--- src/rtl/neural_layer_dense_if.sv ---
// Handshake and configuration bundle for one dense neural-network layer.
// slave faces the layer itself; master faces the upstream store/controller.
interface neural_layer_dense_if #(
  parameter int W     = 8,
  parameter int N_IN  = 2,
  parameter int N_OUT = 2
);
  localparam int AW    = (N_IN > 1) ? $clog2(N_IN) : 1;
  localparam int DEPTH = N_OUT * (N_IN + 1);
  localparam int CAW   = (DEPTH > 1) ? $clog2(DEPTH) : 1;

  logic                 req;
  logic                 in_req;
  logic [AW-1:0]        in_addr;
  logic [W-1:0]         in_data;
  logic                 cfg_we;
  logic [CAW-1:0]       cfg_addr;
  logic [W-1:0]         cfg_data;
  logic                 busy;
  logic                 ack_layer;
  logic                 out_valid;
  logic [N_OUT*W-1:0]   out_data;

  modport slave (
    input  req, in_data, cfg_we, cfg_addr, cfg_data,
    output in_req, in_addr, busy, ack_layer, out_valid, out_data
  );

  modport master (
    output req, in_data, cfg_we, cfg_addr, cfg_data,
    input  in_req, in_addr, busy, ack_layer, out_valid, out_data
  );
endinterface

--- src/rtl/neural_layer_dense.sv ---
// Fixed-point dense layer: N_OUT parallel lanes, each accumulating N_IN
// weighted inputs fetched serially, adding a bias, then saturating and
// applying the selected activation. Weights/biases live in a store that
// survives reset and is only writable while idle.
module neural_layer_dense #(
  parameter int W     = 8,
  parameter int F     = 4,
  parameter int N_IN  = 2,
  parameter int N_OUT = 2,
  parameter int ACT   = 0
) (
  input  logic                 clk,
  input  logic                 rst,
  neural_layer_dense_if.slave  bus
);
  localparam int AW    = (N_IN > 1) ? $clog2(N_IN) : 1;
  localparam int DEPTH = N_OUT * (N_IN + 1);
  localparam int CAW   = (DEPTH > 1) ? $clog2(DEPTH) : 1;
  localparam int ACC   = 2 * W + $clog2(N_IN) + 1;

  localparam logic [AW-1:0]          LAST_IDX = AW'(N_IN - 1);
  localparam logic signed [ACC-1:0]  SAT_MAX  = $signed({{(ACC-W+1){1'b0}}, {(W-1){1'b1}}});
  localparam logic signed [ACC-1:0]  SAT_MIN  = $signed({{(ACC-W+1){1'b1}}, {(W-1){1'b0}}});
  localparam logic signed [W-1:0]    ONE_Q    = $signed({{(W-1){1'b0}}, 1'b1} << F);

  typedef enum logic [2:0] {
    ST_IDLE  = 3'd0,
    ST_FETCH = 3'd1,
    ST_DRAIN = 3'd2,
    ST_BIAS  = 3'd3,
    ST_ACT   = 3'd4,
    ST_DONE  = 3'd5
  } state_t;

  state_t               state_r;
  logic                 in_req_r;
  logic [AW-1:0]        in_addr_r;
  logic                 busy_r;
  logic                 ack_r;
  logic                 out_valid_r;
  logic [N_OUT*W-1:0]   out_data_r;

  // Parameter store: entry o*(N_IN+1)+i is weight i of neuron o, i = N_IN is its bias.
  logic signed [W-1:0]  w_mem [DEPTH];

  // One-cycle-delayed view of the fetch: data for index smp_idx_r is on in_data now.
  logic                 smp_v_r;
  logic [AW-1:0]        smp_idx_r;
  logic signed [ACC-1:0] acc_r [N_OUT];

  logic                   start_s;
  logic                   cfg_wr_s;
  logic [CAW-1:0]         widx_s     [N_OUT];
  logic [CAW-1:0]         bidx_s     [N_OUT];
  logic signed [2*W-1:0]  prod_s     [N_OUT];
  logic signed [2*W-1:0]  prod_sh_s  [N_OUT];
  logic signed [ACC-1:0]  prod_ext_s [N_OUT];
  logic signed [ACC-1:0]  bias_ext_s [N_OUT];
  logic signed [W-1:0]    sat_s      [N_OUT];
  logic signed [W-1:0]    act_s      [N_OUT];
  logic [N_OUT*W-1:0]     act_vec_s;

  assign start_s  = (state_r == ST_IDLE) && bus.req;
  assign cfg_wr_s = (state_r == ST_IDLE) && bus.cfg_we && (32'(bus.cfg_addr) < DEPTH);

  assign bus.in_req    = in_req_r;
  assign bus.in_addr   = in_addr_r;
  assign bus.busy      = busy_r;
  assign bus.ack_layer = ack_r;
  assign bus.out_valid = out_valid_r;
  assign bus.out_data  = out_data_r;

  // Per-lane product alignment, bias alignment, saturation and activation.
  always_comb begin
    act_vec_s = '0;
    for (int o = 0; o < N_OUT; o++) begin
      widx_s[o]     = CAW'(o * (N_IN + 1)) + CAW'(smp_idx_r);
      bidx_s[o]     = CAW'(o * (N_IN + 1) + N_IN);
      prod_s[o]     = (2*W)'($signed(bus.in_data)) * (2*W)'(w_mem[widx_s[o]]);
      prod_sh_s[o]  = prod_s[o] >>> F;
      prod_ext_s[o] = ACC'(prod_sh_s[o]);
      bias_ext_s[o] = ACC'(w_mem[bidx_s[o]]);
      if (acc_r[o] > SAT_MAX) begin
        sat_s[o] = $signed({1'b0, {(W-1){1'b1}}});
      end else if (acc_r[o] < SAT_MIN) begin
        sat_s[o] = $signed({1'b1, {(W-1){1'b0}}});
      end else begin
        sat_s[o] = acc_r[o][W-1:0];
      end
      case (ACT)
        32'd1:   act_s[o] = sat_s[o][W-1] ? '0 : sat_s[o];
        32'd2:   act_s[o] = sat_s[o][W-1] ? '0 : ONE_Q;
        default: act_s[o] = sat_s[o];
      endcase
      act_vec_s[o*W +: W] = act_s[o];
    end
  end

  // Sequencer: walks the fetch addresses, then drain/bias/activate/done, with registered outputs.
  always_ff @(posedge clk) begin
    if (!rst) begin
      state_r     <= ST_IDLE;
      in_req_r    <= 1'b0;
      in_addr_r   <= '0;
      busy_r      <= 1'b0;
      ack_r       <= 1'b0;
      out_valid_r <= 1'b0;
      out_data_r  <= '0;
    end else begin
      case (state_r)
        ST_IDLE: begin
          ack_r <= 1'b0;
          if (bus.req) begin
            state_r     <= ST_FETCH;
            in_req_r    <= 1'b1;
            in_addr_r   <= '0;
            busy_r      <= 1'b1;
            out_valid_r <= 1'b0;
          end else begin
            state_r  <= ST_IDLE;
            in_req_r <= 1'b0;
            busy_r   <= 1'b0;
          end
        end
        ST_FETCH: begin
          if (in_addr_r == LAST_IDX) begin
            state_r   <= ST_DRAIN;
            in_req_r  <= 1'b0;
            in_addr_r <= '0;
          end else begin
            in_addr_r <= in_addr_r + AW'(1'b1);
          end
        end
        ST_DRAIN: state_r <= ST_BIAS;
        ST_BIAS:  state_r <= ST_ACT;
        ST_ACT: begin
          state_r     <= ST_DONE;
          ack_r       <= 1'b1;
          out_valid_r <= 1'b1;
          out_data_r  <= act_vec_s;
        end
        ST_DONE: begin
          state_r <= ST_IDLE;
          ack_r   <= 1'b0;
          busy_r  <= 1'b0;
        end
        default: begin
          state_r  <= ST_IDLE;
          in_req_r <= 1'b0;
          busy_r   <= 1'b0;
          ack_r    <= 1'b0;
        end
      endcase
    end
  end

  // Lane accumulators: clear on start, add each sampled product, then the bias.
  always_ff @(posedge clk) begin
    if (!rst) begin
      smp_v_r   <= 1'b0;
      smp_idx_r <= '0;
      for (int o = 0; o < N_OUT; o++) acc_r[o] <= '0;
    end else begin
      smp_v_r   <= (state_r == ST_FETCH);
      smp_idx_r <= in_addr_r;
      for (int o = 0; o < N_OUT; o++) begin
        if (start_s) begin
          acc_r[o] <= '0;
        end else if (smp_v_r) begin
          acc_r[o] <= acc_r[o] + prod_ext_s[o];
        end else if (state_r == ST_BIAS) begin
          acc_r[o] <= acc_r[o] + bias_ext_s[o];
        end else begin
          acc_r[o] <= acc_r[o];
        end
      end
    end
  end

  // Parameter store write port: idle-only, in-range, never cleared by reset.
  always_ff @(posedge clk) begin
    if (rst && cfg_wr_s) begin
      w_mem[bus.cfg_addr] <= bus.cfg_data;
    end
  end
endmodule

--- src/flat_wrapper.sv ---
// flat-port wrapper written by rule: the top's interface ports become plain ports
module neural_layer_dense_flat 
#(
  parameter int W     = 8,
  parameter int F     = 4,
  parameter int N_IN  = 2,
  parameter int N_OUT = 2,
  parameter int ACT   = 0
)
  (clk, rst, bus_req, bus_in_data, bus_cfg_we, bus_cfg_addr, bus_cfg_data, bus_in_req, bus_in_addr, bus_busy, bus_ack_layer, bus_out_valid, bus_out_data);
  neural_layer_dense_if #(.W(W), .N_IN(N_IN), .N_OUT(N_OUT)) bus_i ();
  input  logic clk;
  input  logic rst;
  input wire logic [$bits(bus_i.req)-1:0] bus_req;
  input wire logic [$bits(bus_i.in_data)-1:0] bus_in_data;
  input wire logic [$bits(bus_i.cfg_we)-1:0] bus_cfg_we;
  input wire logic [$bits(bus_i.cfg_addr)-1:0] bus_cfg_addr;
  input wire logic [$bits(bus_i.cfg_data)-1:0] bus_cfg_data;
  output wire logic [$bits(bus_i.in_req)-1:0] bus_in_req;
  output wire logic [$bits(bus_i.in_addr)-1:0] bus_in_addr;
  output wire logic [$bits(bus_i.busy)-1:0] bus_busy;
  output wire logic [$bits(bus_i.ack_layer)-1:0] bus_ack_layer;
  output wire logic [$bits(bus_i.out_valid)-1:0] bus_out_valid;
  output wire logic [$bits(bus_i.out_data)-1:0] bus_out_data;
  assign bus_i.req = bus_req;
  assign bus_i.in_data = bus_in_data;
  assign bus_i.cfg_we = bus_cfg_we;
  assign bus_i.cfg_addr = bus_cfg_addr;
  assign bus_i.cfg_data = bus_cfg_data;
  assign bus_in_req = bus_i.in_req;
  assign bus_in_addr = bus_i.in_addr;
  assign bus_busy = bus_i.busy;
  assign bus_ack_layer = bus_i.ack_layer;
  assign bus_out_valid = bus_i.out_valid;
  assign bus_out_data = bus_i.out_data;
  neural_layer_dense #(.W(W), .F(F), .N_IN(N_IN), .N_OUT(N_OUT), .ACT(ACT)) u_core (.clk(clk), .rst(rst), .bus(bus_i));
endmodule
--- config.mk ---
export PLATFORM = ihp-sg13g2
export DESIGN_NAME = neural_layer_dense_flat
export DESIGN_NICKNAME = d
export VERILOG_FILES = /design/src/rtl/neural_layer_dense_if.sv /design/src/rtl/neural_layer_dense.sv /design/src/flat_wrapper.sv
export SDC_FILE = /design/constraint.sdc
export NUM_CORES = 1
export LEC_CHECK = 0
export BUFFER_PORTS_ARGS = -buffer_cell sg13g2_buf_2
export CORE_MARGIN = 24
export CORE_UTILIZATION = 45
export CTS_CLUSTER_SIZE = 6
export DETAILED_ROUTE_END_ITERATION = 12
export GPL_ROUTABILITY_DRIVEN = 0
export PLACE_DENSITY = 0.58
export REMOVE_ABC_BUFFERS = 1
export SETUP_SLACK_MARGIN = 0.5
export SLEW_MARGIN = 20
export SYNTH_ARGS = -nofsm -noshare
export SYNTH_HDL_FRONTEND = slang
export SYNTH_SLANG_ARGS = --single-unit
export TNS_END_PERCENT = 30
--- constraint.sdc ---
create_clock -name clk -period 14.4 [get_ports clk]
set_clock_uncertainty 0.1 [all_clocks]
set_input_delay 4.32 -clock clk [delete_from_list [all_inputs] [get_ports clk]]
set_output_delay 4.32 -clock clk [all_outputs]
set_load 0.02 [all_outputs]
## After elaboration in Yosys (flattened, before gate mapping)

Memory sizes are Yosys's and may differ from the RTL's. A register that Yosys moved wholly into a read port is not among the register bits.
Cells that the tools add are included.
W data, S select, Z words.

- Register bits: 26
- Bits in writable memories: 84
- Output and inout port bits: 21
- Word-level logic and storage cells: 98
- Memories kept: 2

- Add/sub/neg operators: 6
- $mul: 2
- Magnitude comparators: 5
- Equal/unequal tests: 7
- Mux-type cells: 45
- Bitwise gates (word level): 9
- Reduce and logical (&&, ||, !) cells: 13

Memory list:

| name | depth | width | read ports | clocked after memory_dff | wr ports | line | source |
|---|---|---|---|---|---|---|---|
| u_core.w_mem | 6 | 8 | 4 | 1 | 1 | neural_layer_dense.sv:44 | `logic signed [W-1:0] w_mem [DEPTH];` |
| u_core.acc_r | 2 | 18 | 2 | 0 | 2 | neural_layer_dense.sv:49 | `logic signed [ACC-1:0] acc_r [N_OUT];` |

Operators by type and width:

| operator | number |
|---|---|
| $mux W18 | 8 |
| $add A18 B12 Y18 | 2 |
| $add A18 B8 Y18 | 2 |
| $gt A18 B8 Y1 const B | 2 |
| $lt A18 B8 Y1 const B | 2 |
| $mul A8 B8 Y16 | 2 |
| $mux W8 | 4 |
| $mux W1 | 25 |
| $pmux W3 S5 | 1 |
| $or A1 B1 Y1 | 8 |
| $pmux W1 S2 | 4 |
| $reduce_or A4 Y1 | 2 |
| $eq A3 B2 Y1 const B | 2 |
| $eq A3 B3 Y1 const B | 2 |
| $mux W3 | 2 |
| $reduce_and A2 Y1 | 3 |
| $logic_and A1 B1 Y1 | 4 |
| $reduce_bool A2 Y1 | 2 |
| $add A2 B1 Y3 const A | 1 |
| $eq A3 B1 Y1 const B | 1 |
| $logic_not A3 Y1 | 1 |
| $lt A3 B3 Y1 const B | 1 |
| $pmux W1 S3 | 1 |
| $reduce_or A3 Y1 | 1 |
| 4 further kinds | 4 |

## Logic depth before layout (Yosys ltp)

- Word-level depth: 9
- Gate-level depth with buffers: 35

## Worst setup path before layout

No wires, ideal clock.

- Path type: input port to flip-flop
- Start point: in bus_in_data[4]
- End point: mem u_core.acc_r[0][15] in the netlist's numbering
- Setup time: 0.121 ns
- Data arrival time: 7.604 ns
- Data required time: 14.179 ns
- Slack: 6.574 ns
- Stages on the path: 29
- Buffers on the path: 8
- Cells stage by stage: buf_2 -> buf_1 -> buf_1 -> nand3_1 -> a221oi_1 -> xor2_1 -> xnor2_1 -> xnor2_1 -> o21ai_1 -> buf_4 -> nand3_1 -> and4_1 -> or4_1 -> buf_4 -> o21ai_1 -> nand2_2 -> xor2_1 -> and2_1 -> buf_2 -> o21ai_1 -> nand4_1 -> o21ai_1 -> a21o_1 -> o21ai_1 -> buf_4 -> buf_16 -> mux2_1 -> a221oi_1 -> nor2b_1

RTL lines:

| element | line | source |
|---|---|---|
| from (decl) | flat_wrapper.sv:15 | `input wire logic [$bits(bus_i.in_data)-1:0] bus_in_data;` |
| to (decl) | neural_layer_dense.sv:49 |  |

==> reports/metrics.yaml <==
grt_pass1_wl_mm: 85.2
grt_max_degree: 17
root_buffer: "buf_8"
critPathBufInv: 3
die-area_mm2: 0.0857
period_share_pct: 59.8
grt_pass1_vias: 14258
cts_setup_buffers: 0
io-pin-count: 44
dpl_cell_area_mm2: 0.0262
holdBufCountCts: 0
synth_seq_cells: 110
cts_sinks: 110
wl_per_cell_um: 24.5
clk_pin_slew_ns: 0.03
drv_cap: 0
yosysWarnings: 1
firstDrtPassIters: 5
hp-class: "reg -> reg"
layout-drive-gt1-share_pct: 3.58
p_per_area_mw_per_mm2: 86.6
clk_latency_ns: 0.32
numCtsBuffers: 17
port_buffers: 43
cts_max_level: 4
hold_slack_ns: 0.196
status: "complete, but fails checks"
n_antenna_cell: 0
crit_path_end_kind: "register"
die_y_um: 293
row_count: 64
ys_top_cells_by_area: "dfrbpq_1, xnor2_1, o21ai_1"
slowest_stage: "a21oi_1"
grt_usage_pct: 8.20
rsz0062_at_grt: "no"
drcViolationCount: 0
vias: 14306
drv_fanout: 1
tightest_slew_ns: 1.29
synth_top_cell_area_share_pct: 20.0
fin_crit_ns: 8.61
synth.distinct_cells: 39
required_ns: 14.49
vias_per_cell: 6.49
die_w_um: 293
wl_mm: 53.9
seq_area_frac_synth_pct: 20.0
synthFlopType: "dfrbpq_1"
taps: 0
finalSetupViolCount: 0
antenna_found_initial: 0
p_leak_uw: 2.11
peakVddDrop_v: 0.00212
fmaxAchievable_ghz: 0.116
synth_area_mm2: 0.0270
arrival_ns: 8.70
grt-ovfl-total: 0
cts_resized: 0
route.antenna.remaining_nets: 0
hold_viol_final: 0
nets: 2229
drv_slew: 0
dp.cells: 2187
max_stage_delay_ns: 0.36
dp_hpwl_mm: 43.6
failed_checks: "fanout limit"
area_delta_synth_final_pct: 0.0809
path_delay_family: "compound AO/OA/AOI/OAI gates"
cp-start-kind: "input pin"
synth_common_cells: "nand2_1, o21ai_1, buf_1"
start_util_pct: 45.6
cp_max_fo: 7
tns_ns: 0
worst_slew_margin_rel_pct: 48.6
cts.path.max_buffers: 2
cts_tree: "built"
stdcell_count: 2206
synth_top_cell_by_area: "dfrbpq_1"
path_class: "in -> reg"
path_common_cell: "a21oi_1"
final_cell_area_mm2: 0.0270
core-area_mm2: 0.0591
yosysMostFrequentCell: "nand2_1"
synthCells: 2191
synth_area_per_cell_um2: 12.3
drtIter0Drc: 804
kinds of logic after synthesis:
logic type / count (synthesis) / synth area share (%)
buffers and inverters: 350 / 12.0
AO/OA/AOI/OAI: 532 / 20.6
XOR/XNOR: 226 / 12.2
flip-flops: 110 / 20.0
AND/OR/NAND/NOR: 878 / 28.9
multiplexers: 94 / 6.34
other: 1 / 0.0269
layout make-up:
class / count / area (µm²)
fillers: 3700 / 32100
multi-input cells: 1730 / 18300
flip-flops and latches: 110 / 5390
repair buffers: 188 / 1440
tie cells: 110 / 798
clock buffers: 17 / 749
inverters: 49 / 267
clock inverters: 2 / 10.9
placed cells by master (no fill, tap or decap), types with 19 or more instances in the layout:
cell	count
dfrbpq_1	110
tiehi	110
xnor2_1	172
nand2_1	232
nor2b_1	25
or3_1	29
a21o_1	57
buf_2	43
nor4_1	19
o21ai_1	212
mux2_1	92
inv_1	51
nand3_1	66
a21oi_1	125
and3_1	29
nand2b_1	51
xor2_1	54
a221oi_1	68
a22oi_1	65
nor3_1	43
buf_1	145
and2_1	81
or2_1	36
nand4_1	46
nor2_1	174
path summary, 6_finish.rpt:
path,start,endpoint,slack (ns),cells past startpoint
worst min register to register,u_core.bus.out_data[10],u_core.bus.out_data[10],0.20,2
worst min-delay path,u_core.bus.out_data[10],u_core.bus.out_data[10],0.20,2
worst max-delay path,bus_in_data[3],u_core.acc_r[1][12],5.79,25
worst max register to register,u_core.smp_idx_r,u_core.acc_r[0][15],9.12,30
metrics by stage:
| step | setup WS [ns] | util [%] | total power (µW) |
|---|---|---|---|
| after global placement | 5.67 | 44.3 | 2030 |
| final | 5.79 | 45.6 | 2340 |
| after global routing | 5.43 | 45.6 | 2540 |
| after CTS | 5.87 | 45.6 | 2340 |
| after floorplan | 6.46 | - | 1780 |
| after detailed placement | 5.52 | 44.3 | 2070 |
power by group:
group / switching, µW / internal, µW
logic: 877 / 662
registers: 38.9 / 492
clock network: 96.8 / 167
total: 1010 / 1320
worst reg2reg max path: cells and delay by family (launching register included):
kind | cells | stage delay [ns]
AND/OR/NAND/NOR | 10 | 1.44
AO/OA/AOI/OAI | 10 | 1.49
flip-flops | 1 | 0.35
XOR/XNOR | 1 | 0.12
multiplexers | 2 | 0.38
buffers and inverters | 7 | 1.28
per-layer routing:
layer | up-vias | GRT usage (%) | wire (µm)
Metal1 | 7484 | - | -
Metal2 | 6486 | 17.8 | 25200
Metal3 | 327 | 15.0 | 26800
Metal4 | 9 | 0.141 | 1810
Metal5 | - | 0.0886 | 211
state kept, by name, summed over array words and instances (netlist names):
name and flops:
u_core.smp_v_r 1, u_core.bus.in_req 1, u_core.bus.out_valid 1, u_core.bus.ack_layer 1, u_core.state_r 3, u_core.w_mem 48
u_core.smp_idx_r 1, u_core.bus.busy 1, u_core.bus.in_addr 1, u_core.bus.out_data 16, u_core.acc_r 36
Power figures use the tool's default switching activity.
